==> src/rtl/etc_pkg.sv <==
// Shared types for the non-stop ETC path: E-pass verdict codes and the
// validator FSM state encoding.
package etc_pkg;

    typedef enum logic [1:0] {
        EP_NONE    = 2'b00,
        EP_UNKNOWN = 2'b01,
        EP_OK      = 2'b10,
        EP_LOWBAL  = 2'b11
    } epass_code_t;

    typedef enum logic [2:0] {
        ST_IDLE     = 3'd0,
        ST_WAIT_TAG = 3'd1,
        ST_SEARCH   = 3'd2,
        ST_CHARGE   = 3'd3,
        ST_HOLD     = 3'd4
    } val_state_t;

endpackage

==> src/rtl/epass_acct_table.sv <==
// Account table: N_ACCT entries of {valid, tag, balance} with provisioning
// write, search read, charge write-back and debug read ports.
module epass_acct_table #(
    parameter int TAG_W  = 8,
    parameter int BAL_W  = 16,
    parameter int N_ACCT = 8,
    parameter int IDX_W  = $clog2(N_ACCT)
) (
    input  logic             clk,
    input  logic             reset_n,
    input  logic             wr_en,
    input  logic [IDX_W-1:0] wr_idx,
    input  logic [TAG_W-1:0] wr_tag,
    input  logic [BAL_W-1:0] wr_bal,
    input  logic [IDX_W-1:0] srch_idx,
    output logic             srch_valid,
    output logic [TAG_W-1:0] srch_tag,
    input  logic [IDX_W-1:0] chg_idx,
    output logic [BAL_W-1:0] chg_bal,
    input  logic             upd_en,
    input  logic [BAL_W-1:0] upd_bal,
    input  logic [IDX_W-1:0] rd_idx,
    output logic [BAL_W-1:0] rd_bal
);

    logic [N_ACCT-1:0] valid_q;
    logic [TAG_W-1:0]  tag_q [N_ACCT];
    logic [BAL_W-1:0]  bal_q [N_ACCT];

    // Provisioning and charge write-back are never active together (the
    // validator only provisions in IDLE), so their order here is arbitrary.
    always_ff @(posedge clk or negedge reset_n) begin
        if (!reset_n) begin
            valid_q <= '0;
            for (int i = 0; i < N_ACCT; i++) begin
                tag_q[i] <= '0;
                bal_q[i] <= '0;
            end
        end else if (wr_en) begin
            valid_q[wr_idx] <= 1'b1;
            tag_q[wr_idx]   <= wr_tag;
            bal_q[wr_idx]   <= wr_bal;
        end else if (upd_en) begin
            bal_q[chg_idx]  <= upd_bal;
        end
    end

    assign srch_valid = valid_q[srch_idx];
    assign srch_tag   = tag_q[srch_idx];
    assign chg_bal    = bal_q[chg_idx];
    assign rd_bal     = bal_q[rd_idx];

endmodule

==> src/rtl/epass_validator.sv <==
// E-pass validator: on a sensor-2 arrival, waits for a tag, searches the
// account table one entry per cycle, charges the toll and holds the verdict.
module epass_validator
    import etc_pkg::*;
#(
    parameter int TAG_W       = 8,
    parameter int BAL_W       = 16,
    parameter int N_ACCT      = 8,
    parameter int TOLL        = 50,
    parameter int TAG_TIMEOUT = 64,
    parameter int IDX_W       = $clog2(N_ACCT)
) (
    input  logic             clk,
    input  logic             reset_n,
    input  logic             sensor2,
    input  logic             tag_valid,
    input  logic [TAG_W-1:0] tag_id,
    input  logic             acct_wr_en,
    input  logic [IDX_W-1:0] acct_wr_idx,
    input  logic [TAG_W-1:0] acct_wr_tag,
    input  logic [BAL_W-1:0] acct_wr_bal,
    input  logic [IDX_W-1:0] acct_rd_idx,
    output logic [BAL_W-1:0] acct_rd_bal,
    output logic             acct_busy,
    output logic [1:0]       valid_Epass,
    output logic             charge_done,
    output logic [TAG_W-1:0] charge_tag,
    output logic [2:0]       dbg_state
);

    localparam int CNT_W = $clog2(TAG_TIMEOUT + 1);

    val_state_t       state_q, state_d;
    epass_code_t      verdict_q, verdict_d;
    logic             s2_q;
    logic [CNT_W-1:0] cnt_q, cnt_d;
    logic [IDX_W-1:0] idx_q, idx_d;
    logic [IDX_W-1:0] hit_q, hit_d;
    logic [TAG_W-1:0] tag_q, tag_d;
    logic             pend_q, pend_d;
    logic             match_q, match_d;
    logic             last_q, last_d;
    logic             charge_done_d;
    logic [TAG_W-1:0] charge_tag_q, charge_tag_d;
    logic             tbl_wr_en, upd_en;
    logic             srch_valid;
    logic [TAG_W-1:0] srch_tag;
    logic [BAL_W-1:0] chg_bal;
    logic             rise, fall;

    assign rise = sensor2 & ~s2_q;
    assign fall = ~sensor2 & s2_q;

    epass_acct_table #(
        .TAG_W (TAG_W),
        .BAL_W (BAL_W),
        .N_ACCT(N_ACCT),
        .IDX_W (IDX_W)
    ) u_table (
        .clk       (clk),
        .reset_n   (reset_n),
        .wr_en     (tbl_wr_en),
        .wr_idx    (acct_wr_idx),
        .wr_tag    (acct_wr_tag),
        .wr_bal    (acct_wr_bal),
        .srch_idx  (idx_q),
        .srch_valid(srch_valid),
        .srch_tag  (srch_tag),
        .chg_idx   (hit_q),
        .chg_bal   (chg_bal),
        .upd_en    (upd_en),
        .upd_bal   (chg_bal - BAL_W'(TOLL)),
        .rd_idx    (acct_rd_idx),
        .rd_bal    (acct_rd_bal)
    );

    always_ff @(posedge clk or negedge reset_n) begin
        if (!reset_n) begin
            state_q      <= ST_IDLE;
            verdict_q    <= EP_NONE;
            s2_q         <= 1'b0;
            cnt_q        <= '0;
            idx_q        <= '0;
            hit_q        <= '0;
            tag_q        <= '0;
            pend_q       <= 1'b0;
            match_q      <= 1'b0;
            last_q       <= 1'b0;
            charge_done  <= 1'b0;
            charge_tag_q <= '0;
        end else begin
            state_q      <= state_d;
            verdict_q    <= verdict_d;
            s2_q         <= sensor2;
            cnt_q        <= cnt_d;
            idx_q        <= idx_d;
            hit_q        <= hit_d;
            tag_q        <= tag_d;
            pend_q       <= pend_d;
            match_q      <= match_d;
            last_q       <= last_d;
            charge_done  <= charge_done_d;
            charge_tag_q <= charge_tag_d;
        end
    end

    // tag_valid is a one-cycle strobe with no back-pressure: tag_id is taken
    // only on the edge it is high while in WAIT_TAG, and dropped otherwise.
    // SEARCH compares are registered (match_q/last_q describe entry hit_q),
    // so a decision lands one cycle after the entry is read.
    always_comb begin
        state_d       = state_q;
        verdict_d     = verdict_q;
        cnt_d         = cnt_q;
        idx_d         = idx_q;
        hit_d         = hit_q;
        tag_d         = tag_q;
        pend_d        = pend_q;
        match_d       = match_q;
        last_d        = last_q;
        charge_done_d = 1'b0;
        charge_tag_d  = charge_tag_q;
        tbl_wr_en     = 1'b0;
        upd_en        = 1'b0;
        case (state_q)
            ST_IDLE: begin
                verdict_d = EP_NONE;
                tbl_wr_en = acct_wr_en;
                if (rise) begin
                    state_d = ST_WAIT_TAG;
                    cnt_d   = '0;
                end
            end
            ST_WAIT_TAG: begin
                if (fall) begin
                    state_d = ST_IDLE;
                end else if (tag_valid) begin
                    state_d = ST_SEARCH;
                    tag_d   = tag_id;
                    idx_d   = '0;
                    pend_d  = 1'b0;
                end else if (cnt_q == CNT_W'(TAG_TIMEOUT)) begin
                    state_d   = ST_HOLD;
                    verdict_d = EP_UNKNOWN;
                end else begin
                    cnt_d = cnt_q + CNT_W'(1);
                end
            end
            ST_SEARCH: begin
                if (fall) begin
                    state_d = ST_IDLE;
                end else if (pend_q && match_q) begin
                    state_d = ST_CHARGE;
                end else if (pend_q && last_q) begin
                    state_d   = ST_HOLD;
                    verdict_d = EP_UNKNOWN;
                end else begin
                    match_d = srch_valid && (srch_tag == tag_q);
                    last_d  = (idx_q == IDX_W'(N_ACCT - 1));
                    hit_d   = idx_q;
                    pend_d  = 1'b1;
                    idx_d   = idx_q + IDX_W'(1);
                end
            end
            ST_CHARGE: begin
                if (fall) begin
                    state_d = ST_IDLE;
                end else begin
                    state_d = ST_HOLD;
                    if (chg_bal >= BAL_W'(TOLL)) begin
                        upd_en        = 1'b1;
                        charge_done_d = 1'b1;
                        charge_tag_d  = tag_q;
                        verdict_d     = EP_OK;
                    end else begin
                        verdict_d = EP_LOWBAL;
                    end
                end
            end
            ST_HOLD: begin
                if (fall) begin
                    state_d   = ST_IDLE;
                    verdict_d = EP_NONE;
                end
            end
            default: begin
                state_d   = ST_IDLE;
                verdict_d = EP_NONE;
            end
        endcase
        if (state_d == ST_IDLE) begin
            verdict_d = EP_NONE;
        end
    end

    assign acct_busy   = (state_q != ST_IDLE);
    assign valid_Epass = verdict_q;
    assign charge_tag  = charge_tag_q;
    assign dbg_state   = state_q;

endmodule

==> config.mk <==
export PLATFORM = asap7
export DESIGN_NAME = epass_validator
export DESIGN_NICKNAME = d
export VERILOG_FILES = /design/src/rtl/etc_pkg.sv /design/src/rtl/epass_acct_table.sv /design/src/rtl/epass_validator.sv
export SDC_FILE = /design/constraint.sdc
export NUM_CORES = 1
export LEC_CHECK = 0
export ABC_AREA = 1
export BUFFER_PORTS_ARGS = -buffer_cell BUFx2_ASAP7_75t_R
export CAP_MARGIN = 20
export CORE_AREA = 1.2 1.2 23 23.2
export CORNER = BC
export CTS_CLUSTER_SIZE = 12
export DETAILED_ROUTE_END_ITERATION = 10
export DIE_AREA = 0 0 24.2 24.4
export PLACE_DENSITY = 0.74
export SKIP_LAST_GASP = 1
export SYNTH_ARGS = -nofsm -noshare
export SYNTH_HDL_FRONTEND = slang
export SYNTH_SLANG_ARGS = --single-unit
==> constraint.sdc <==
# times in ps, capacitances in fF
create_clock -name clk -period 440 [get_ports clk]
set_input_delay 44 -clock clk [delete_from_list [all_inputs] [get_ports clk]]
set_output_delay 44 -clock clk [all_outputs]
set_load 2 [all_outputs]
==> results.json, run 1 <==
{
  "root_buffer": "BUFx8",
  "final_hold_viol_count": 0,
  "ioPinCount": 74,
  "finalCritPeriodShare": 0.9461,
  "drt-wirelength-per-cell_um": 2.609,
  "dieWidth_um": 24.20,
  "swShare": 0.4992,
  "antenna_left": 0,
  "critPathLaunchType": "flop",
  "wl_m3_mm": 3.357,
  "max_clock_freq_mhz": 2402,
  "drv_cap": 0,
  "dieArea_um2": 590.5,
  "dr_wl_m4_um": 869,
  "netlist_area_um2": 257.5,
  "wl_m2_mm": 2.158,
  "tightest_slew_ps": 203.5,
  "avgViaCountPerCell": 7.807,
  "cts.path.max_buffers": 3,
  "post-cts-setup-buffers": 0,
  "hp-class": "in -> async",
  "drv_slew": 0,
  "grt_start_max_net_pins": 85,
  "r2r_slack_ps": 24,
  "grt_pass1_wl_mm": 9.980,
  "placed_area_um2": 272.0,
  "r2r_cells": 12,
  "crit_type": "reg -> reg",
  "drt_wl_total_mm": 6.572,
  "worst_setup_path_endpoint": "u_table.bal_q[31]",
  "die_h_um": 24.40,
  "cts_made_buffers": 23,
  "place_congestion": 0.5914,
  "timing.rr.start": "hit_q[0]",
  "htree_levels": 1,
  "grt_usage": 0.1330,
  "synth_seq_cells": 239,
  "design_area_um2": 281.4,
  "syn_inst": 2068,
  "finalWorstSetupSlack_ps": 23.72,
  "core_area_um2": 468.9,
  "power_frac_comb": 0.610,
  "cts_hold_buf": 30,
  "yosys_warnings": 1,
  "synth_area_per_cell_um2": 0.1245,
  "areaGrowthSynthToFinish_pct": 9.286,
  "fillers": 2555,
  "critPathMaxFanout": 41,
  "drtIter0Drc": 452,
  "seqPwrFrac": 0.260,
  "p_int_uw": 2973,
  "required_ps": 491,
  "dp_slack_ps": 46.56,
  "finalSetupViolCount": 0,
  "clk_latency_ps": 73,
  "clkTransAtPathRegs_ps": 10,
  "status": "completed",
  "num_rows": 80,
  "grt_pass1_vias": 17690,
  "num_vias": 19670,
  "cts.sinks": 239,
  "dp_hpwl_mm": 4.509,
  "cp.arrival_ps": 467,
  "numPortBuffers": 73,
  "end_kind": "flop",
  "overflow": 0,
  "rsz0062_at_grt": "no",
  "slew_headroom": 0.3640,
  "critPathLaunch": "hit_q[0]",
  "multiInputGateArea_um2": 144.3,
  "switchingPower_uw": 2964,
  "ys_seq_area_frac": 0.3519,
  "cts_resized": 0,
  "final_nets": 2402,
  "synth_cell_type_count": 36,
  "initial_core_util": 0.5491,
  "remaining_drc_errors": 0,
  "power.leakage_uw": 0.1454,
  "drive_above_1_share": 0.1433,
  "pwr-share-clk": 0.130,
  "ff_latch_area_um2": 90.60,
  "diodes": 0,
  "setup_tns_ps": 0,
  "first_pass_iters": 4,
  "power_density_mw_per_mm2": 21100,
  "ir_worst_vdd_mv": 7.291,
  "cts_tree": "built",
  "timing.rr.end": "u_table.bal_q[31]",
  "fin_skew_ps": 9.006,
  "period_needed_ps": 416.3
}
## cells in the mapped netlist (all sizes together)
library cell  count  area (um^2)
OR5               1       0.1166
AO22              2       0.2624
AO32              3       0.3499
OA21             50        5.103
OAI21           174        20.30
NOR2            322        28.69
AO21            317        27.73
OR2              10       0.8748
DFFASRHQN       239        90.60
NOR3              2       0.3208
OR3               1      0.08748
AOI22            24        3.499
AND3             84        7.348
AND4              3       0.3062
OA211             1       0.1166
BUF             139        11.94
TIEHI             1      0.04374
XNOR2             2       0.3208
OR4               1       0.1021
OAI22            22        3.208
XOR2             11        1.764
INV             240        10.57
NAND3            19        3.178
OA22              6       0.8748
AND2             41        3.587
NAND2           195        17.76
AOI21           158        18.43
## power groups by stage
stage	clock network [uW]	registers (uW)	logic, uW
CTS	773	1540	3580
global placement	0	1550	3530
floorplan	0	1500	3210
detailed placement	0	1550	3570
finish	772	1550	3620
global route	800	1570	3740
## area by class of cell
cell class / count / area share
clock buffers: 24 / 0.02492
clock inverters: 1 / 0.0005181
inverters: 240 / 0.03756
multi-input cells: 1449 / 0.5129
flip-flops and latches: 239 / 0.3220
well taps: 160 / 0.01658
tie cells: 239 / 0.03715
repair buffers: 167 / 0.04839
## critical path, stage by stage, from the launching register on
cell         delay (ps)
DFFASRHQNx1          58
BUFx6f               32
NAND2x1              23
NAND3x1              10
NAND2x1              14
NOR2x2               27
NAND2x1              24
NOR2x1               15
OAI21x1              23
OAI21x1              33
NAND2x2              75
AOI21x1              18
AOI21x1              13
## how the worst min path moves through the flow
stage / end / depth (start not counted) / slack (ps)
finish: u_table.bal_q[101] / 2 / 1
global placement: u_table.valid_q[3] / 1 / 37
CTS: u_table.bal_q[9] / 4 / 0.4
global route: u_table.bal_q[66] / 3 / 0.4
detailed placement: u_table.valid_q[3] / 1 / 37
floorplan: charge_done / 0 / 27
## metal layers
layer / track usage / vias to the layer above / part of all wire
M7: 0 / - / 0
M6: 0 / 0 / 0.00030
M5: 0.02513 / 4 / 0.028
M4: 0.02775 / 150 / 0.13
M3: 0.2868 / 1572 / 0.51
M2: 0.3060 / 10840 / 0.33
M1: - / 7099 / -
## cells in the final DEF, fill, tap and decap left out, types with 11 or more instances in the layout
master	n
AND2x2	41
AND3x1	84
AO21x1	317
AOI21x1	158
AOI22x1	24
BUFx16f	20
BUFx2	103
BUFx3	56
DFFASRHQNx1	239
INVx1	237
NAND2x1	183
NAND2x2	12
NAND3x1	18
NOR2x1	313
OA21x2	50
OAI21x1	174
OAI22x1	22
TIEHIx1	239
XOR2x2	11
## state kept, by name (all words and copies together), names as in the netlist, 3 cells and up
signal,count
u_table.valid_q,8
hit_q,3
tag_q,8
dbg_state,3
cnt_q,7
u_table.bal_q,128
idx_q,3
charge_tag,8
u_table.tag_q,64
## through the flow
stage | power [uW] | hold WS (ps) | std cells | util
after floorplan | 4711 | 27.10 | 2306 | -
after global placement | 5082 | 36.99 | 2464 | 0.5802
after detailed placement | 5122 | 37.16 | 2464 | 0.5802
after CTS | 5900 | 0.3926 | 2519 | 0.6001
after global routing | 6108 | 0.4040 | 2519 | 0.6001
final | 5937 | 1.123 | 2519 | 0.6001
## kinds of logic (layout without fill, tap and decap cells)
family,Yosys count,after routing,synth area share
compound gates,757,757,0.3102
buf+inv,379,432,0.08743
other cells,1,239,0.0001699
simple gates,679,679,0.2422
xor+xnor,13,13,0.008097
flops,239,239,0.3519
Power figures use the tool's default switching activity.
==> inputs of run 2 (changes only) <==
--- a/config.mk
+++ b/config.mk
@@ -8,11 +8,11 @@
 export ABC_AREA = 1
 export BUFFER_PORTS_ARGS = -buffer_cell BUFx2_ASAP7_75t_R
 export CAP_MARGIN = 20
-export CORE_AREA = 1.2 1.2 23 23.2
+export CORE_AREA = 1 1 22.8 23
 export CORNER = BC
 export CTS_CLUSTER_SIZE = 12
 export DETAILED_ROUTE_END_ITERATION = 10
-export DIE_AREA = 0 0 24.2 24.4
+export DIE_AREA = 0 0 23.8 24
 export PLACE_DENSITY = 0.74
 export SKIP_LAST_GASP = 1
 export SYNTH_ARGS = -nofsm -noshare
==> results.json, run 2 (synthesis results as in run 1) <==
{
  "status": "completed",
  "final_hold_viol_count": 0,
  "num_vias": 19720,
  "timing.rr.end": "u_table.bal_q[29]",
  "largest_registers": "u_table.bal_q: 128 flops, u_table.tag_q: 64 flops",
  "slew_headroom": 0.1503,
  "path_cells": "BUFx24 > NAND2x1 > AOI21x1 > OAI21x1 > NAND2x1 > NOR2x1 > NAND2x2 > NOR2x1 > AOI21x1 > BUFx3 > OAI21x1 > BUFx3 > NOR2x1 > AOI21x1",
  "cp.arrival_ps": 489,
  "power.leakage_uw": 0.1454,
  "remaining_drc_errors": 0,
  "drt_wl_total_mm": 6.691,
  "grt_start_max_net_pins": 96,
  "overflow": 0,
  "power_density_mw_per_mm2": 21200,
  "place_congestion": 0.6305,
  "cp_top_family": "simple AND/OR/NAND/NOR gates",
  "cts_made_buffers": 23,
  "finalSetupViolCount": 0,
  "critPathBufInv": 3,
  "clk_latency_ps": 75,
  "critPathMaxFanout": 95,
  "final_cell_mix": "317 x AO21x1, 313 x NOR2x1, 239 x DFFASRHQNx1, 239 x TIEHIx1, 237 x INVx1",
  "period_needed_ps": 437.1,
  "clkTransAtPathRegs_ps": 10,
  "cts.path.max_buffers": 3,
  "dieWidth_um": 23.80,
  "rsz0062_at_grt": "no",
  "drt-wirelength-per-cell_um": 2.656,
  "end_kind": "flop",
  "initial_core_util": 0.5410,
  "final_nets": 2400,
  "hp-class": "in -> async",
  "areaGrowthSynthToFinish_pct": 9.434,
  "setup_tns_ps": 0,
  "grt_pass1_wl_mm": 10.06,
  "dp_hpwl_mm": 4.521,
  "timing.rr.start": "hit_q[0]",
  "cts.sinks": 239,
  "regMostFlops": "u_table.bal_q",
  "root_buffer": "BUFx8",
  "numPortBuffers": 73,
  "finalWorstSetupSlack_ps": 2.928,
  "grt_pass1_vias": 17760,
  "crit_type": "reg -> reg",
  "total_power_uw": 5973,
  "dieArea_um2": 571.2,
  "ioPinCount": 74,
  "tightest_slew_ps": 271.9,
  "wl_m3_mm": 3.391,
  "largest_register_ffs": 128,
  "antenna_left": 0,
  "dp_slack_ps": 52.31,
  "layout.cells.most_common": "AO21x1",
  "first_pass_iters": 4,
  "drv_slew": 0,
  "critPathLaunchType": "flop",
  "r2r_slack_ps": 3,
  "cp_slowest_stage_delay_ps": 54,
  "drtIter0Drc": 503,
  "ir_worst_vdd_mv": 9.000,
  "die_h_um": 24,
  "diodes": 0,
  "grt_usage": 0.1391,
  "finalCritPeriodShare": 0.9933,
  "core_area_um2": 475.9,
  "r2r_cells": 14,
  "wl_m2_mm": 2.181,
  "htree_levels": 1,
  "drive_above_1_share": 0.1430,
  "crit_slowest_cell": "DFFASRHQNx1",
  "drv_cap": 0,
  "cts_tree": "built",
  "dr_wl_m4_um": 942,
  "num_rows": 81,
  "fin_skew_ps": 10.13,
  "post-cts-setup-buffers": 0,
  "avgViaCountPerCell": 7.830,
  "required_ps": 492,
  "max_clock_freq_mhz": 2288
}
==> run 2: cell count changes in the layout (fill, tap and decap cells not counted) <==
cell / delta
NAND2x1: -1
BUFx3: -2
INVx8: -1
CKINVDCx16: +1
BUFx2: +2
BUFx24: +1
NAND2x2: +1
BUFx6f: -3
==> run 2: what timing repair did <==
item	4_1_cts	5_1_grt
gates resized for setup	0	1
endpoints found under the hold margin	117	0
hold buffers	32	0
endpoints found under the setup margin	0	7
==> run 2: cell type report <==
| cell class | instances | area [um^2] |
|---|---|---|
| Clock buffer | 24 | 7.013 |
| Multi-Input combinational cell | 1449 | 144.4 |
| Clock inverter | 1 | 0.4374 |
| Tap cell | 162 | 4.724 |
| Tie cell | 239 | 10.45 |
| Sequential cell | 239 | 90.60 |
| Timing Repair Buffer | 165 | 13.59 |
| Fill cell | 2586 | 194.2 |
| Inverter | 240 | 10.57 |
==> run 2: report_power, final <==
part / total [uW] / internal, uW / leakage, uW / switching (uW)
clock: 789 / 457 / 0.00729 / 332
sequential: 1550 / 1220 / 0.0267 / 326
combinational: 3630 / 1310 / 0.111 / 2330
==> run 2: per-stage QoR <==
stage,util,instances,hold WS [ps],instance area (um^2)
6_report,0.5920,2519,0.7155,281.8
5_1_grt,0.5920,2519,2.002,281.8
4_1_cts,0.5919,2519,1.819,281.7
3_5_place_dp,0.5714,2462,37.18,271.9
3_3_place_gp,0.5714,2462,36.71,271.9
2_1_floorplan,-,2306,27.10,267.9
==> run 2: how the worst max path moves through the flow <==
stage	to	slack [ps]	startpoint	cells past startpoint
final	u_table.bal_q[29]	3	hit_q[0]	14
after global routing	u_table.bal_q[29]	9	hit_q[0]	14
after CTS	u_table.bal_q[29]	45	hit_q[0]	14
after detailed placement	u_table.bal_q[29]	52	hit_q[0]	14
after global placement	u_table.bal_q[29]	59	hit_q[0]	14
after floorplan	u_table.bal_q[108]	130	hit_q[2]	13
==> run 2: layer usage <==
| layer | GRT usage | vias up | share of wire |
|---|---|---|---|
| M3 | 0.2921 | 1639 | 0.51 |
| M2 | 0.3315 | 10830 | 0.33 |
| M6 | 0 | 2 | 0.00045 |
| M5 | 0.02231 | 4 | 0.026 |
| M1 | - | 7095 | - |
| M7 | 0 | - | 0 |
| M4 | 0.03254 | 153 | 0.14 |
==> inputs of run 3 (changes only) <==
--- a/config.mk
+++ b/config.mk
@@ -10,6 +10,7 @@
 export CAP_MARGIN = 20
 export CORE_AREA = 1 1 22.8 23
 export CORNER = BC
+export CTS_BUF_LIST = BUFx8_ASAP7_75t_R
 export CTS_CLUSTER_SIZE = 12
 export DETAILED_ROUTE_END_ITERATION = 10
 export DIE_AREA = 0 0 23.8 24
==> results.json, run 3 (synthesis results as in run 1) <==
{
  "areaGrowthSynthToFinish_pct": 9.247,
  "ir_worst_vdd_mv": 9.083,
  "cp_slowest_stage_delay_ps": 55,
  "cts_made_buffers": 29,
  "core_area_um2": 475.9,
  "grt_usage": 0.1386,
  "top_usage_layer": "M2",
  "final_nets": 2402,
  "cts_tree": "built",
  "clk_latency_ps": 67,
  "layout.cells.most_common": "AO21x1",
  "whs_ps": 3.663,
  "drive_above_1_share": 0.1477,
  "overflow": 0,
  "status": "completed",
  "diodes": 0,
  "drt-wirelength-per-cell_um": 2.628,
  "setup_tns_ps": 0,
  "cts.sinks": 239,
  "period_needed_ps": 415.8,
  "ioPinCount": 74,
  "dieWidth_um": 23.80,
  "first_pass_iters": 6,
  "die_h_um": 24,
  "drtIter0Drc": 438,
  "finalCritPeriodShare": 0.9451,
  "finalWorstSetupSlack_ps": 24.15,
  "final_hold_viol_count": 0,
  "tightest_slew_ps": 272.1,
  "final_cell_mix": "317 x AO21x1, 313 x NOR2x1, 243 x INVx1",
  "drv_slew": 0,
  "numPortBuffers": 73,
  "power_density_mw_per_mm2": 20910,
  "dp_slack_ps": 52.31,
  "clkTransAtPathRegs_ps": 12,
  "hp-class": "in -> reg",
  "power.leakage_uw": 0.1441,
  "dp_hpwl_mm": 4.521,
  "crit_slowest_cell": "DFFASRHQNx1",
  "slew_headroom": 0.1496,
  "grt_pass1_vias": 17820,
  "htree_levels": 1,
  "grt_start_max_net_pins": 96,
  "critPathLaunchType": "flop",
  "m4_usage": 0.03268,
  "drv_cap": 0,
  "antenna_left": 0,
  "grtUsagem2": 0.3292,
  "drt_wl_total_mm": 6.673,
  "grt_use_m3": 0.2912,
  "cp.arrival_ps": 466,
  "root_buffer": "BUFx8",
  "largest_register_ffs": 128,
  "end_kind": "flop",
  "fin_skew_ps": 4.495,
  "path_cells": "BUFx24 > NAND2x1 > AOI21x1 > OAI21x1 > NAND2x1 > NOR2x1 > NAND2x2 > NOR2x1 > AOI21x1 > BUFx3 > OAI21x1 > BUFx3 > NOR2x1 > AOI21x1",
  "cts.path.max_buffers": 3,
  "initial_core_util": 0.5410,
  "finalSetupViolCount": 0,
  "post-cts-setup-buffers": 0,
  "rsz0062_at_grt": "no",
  "required_ps": 490,
  "grt_pass1_wl_mm": 10.04,
  "max_clock_freq_mhz": 2405,
  "crit_type": "reg -> reg",
  "final_util": 0.5910,
  "regMostFlops": "u_table.bal_q",
  "avgViaCountPerCell": 7.745,
  "largest_registers": "u_table.bal_q: 128 flops, u_table.tag_q: 64 flops",
  "num_rows": 81,
  "critPathMaxFanout": 95,
  "dieArea_um2": 571.2,
  "remaining_drc_errors": 0,
  "place_congestion": 0.6305,
  "num_vias": 19660
}
-- run 3: cell types whose count changed in the layout (fill, tap and decap cells not counted) --
cell and change:
BUFx8 +35, BUFx16f -20, INVx1 +6, INVx6 +1
CKINVDCx16 -1, INVx2 +4, BUFx2 -5
-- run 3: stage by stage --
| stage | std cells | power [uW] | instance area (um^2) |
|---|---|---|---|
| 6_report | 2539 | 5882 | 281.3 |
| 5_1_grt | 2539 | 6051 | 281.3 |
| 4_1_cts | 2539 | 5844 | 281.2 |
| 3_5_place_dp | 2462 | 5139 | 271.9 |
| 3_3_place_gp | 2462 | 5104 | 271.9 |
| 2_1_floorplan | 2306 | 4711 | 267.9 |
-- run 3: area by class of cell --
type | count | area, um^2
multi-input combinational | 1449 | 144.4
tap | 162 | 4.724
sequential | 239 | 90.60
clock inverter | 11 | 0.6124
inverter | 240 | 10.57
fill | 2598 | 194.6
clock buffer | 38 | 6.648
tie | 239 | 10.45
timing repair buffer | 161 | 13.30
-- run 3: timing repair --
action	CTS	global route
hold endpoints to repair	82	0
hold buffers	28	0
endpoints found under the setup margin	0	4
resized for setup	0	1
-- run 3: power by group --
| part | leakage [uW] | switching (uW) | total, uW | internal, uW |
|---|---|---|---|---|
| clock network | 0.00611 | 306 | 702 | 395 |
| logic | 0.111 | 2330 | 3630 | 1310 |
| registers | 0.0267 | 327 | 1550 | 1220 |
-- run 3: layer usage --
metal / vias up / wire (um)
M7: - / 0
M6: 0 / 6
M5: 2 / 180
M4: 147 / 938
M3: 1559 / 3370
M2: 10840 / 2177
M1: 7117 / -
-- run 3: final timing paths --
path | from | to | slack (ps) | cells after the start
min in group asynchronous | reset_n | u_table.bal_q[60] | 6 | 2
min reg2reg | u_table.valid_q[7] | u_table.valid_q[7] | 37 | 1
max in group asynchronous | reset_n | u_table.tag_q[9] | 318 | 3
max reg2reg | hit_q[0] | u_table.bal_q[29] | 24 | 14
max | hit_q[0] | u_table.bal_q[29] | 24 | 14
min | sensor2 | s2_q | 4 | 3
-- run 3: critical path: cells and delay by family, from the launching register on --
kind | cells | cell delay [ps]
buf+inv | 3 | 103
simple gates | 6 | 100
flops | 1 | 55
compound gates | 5 | 93
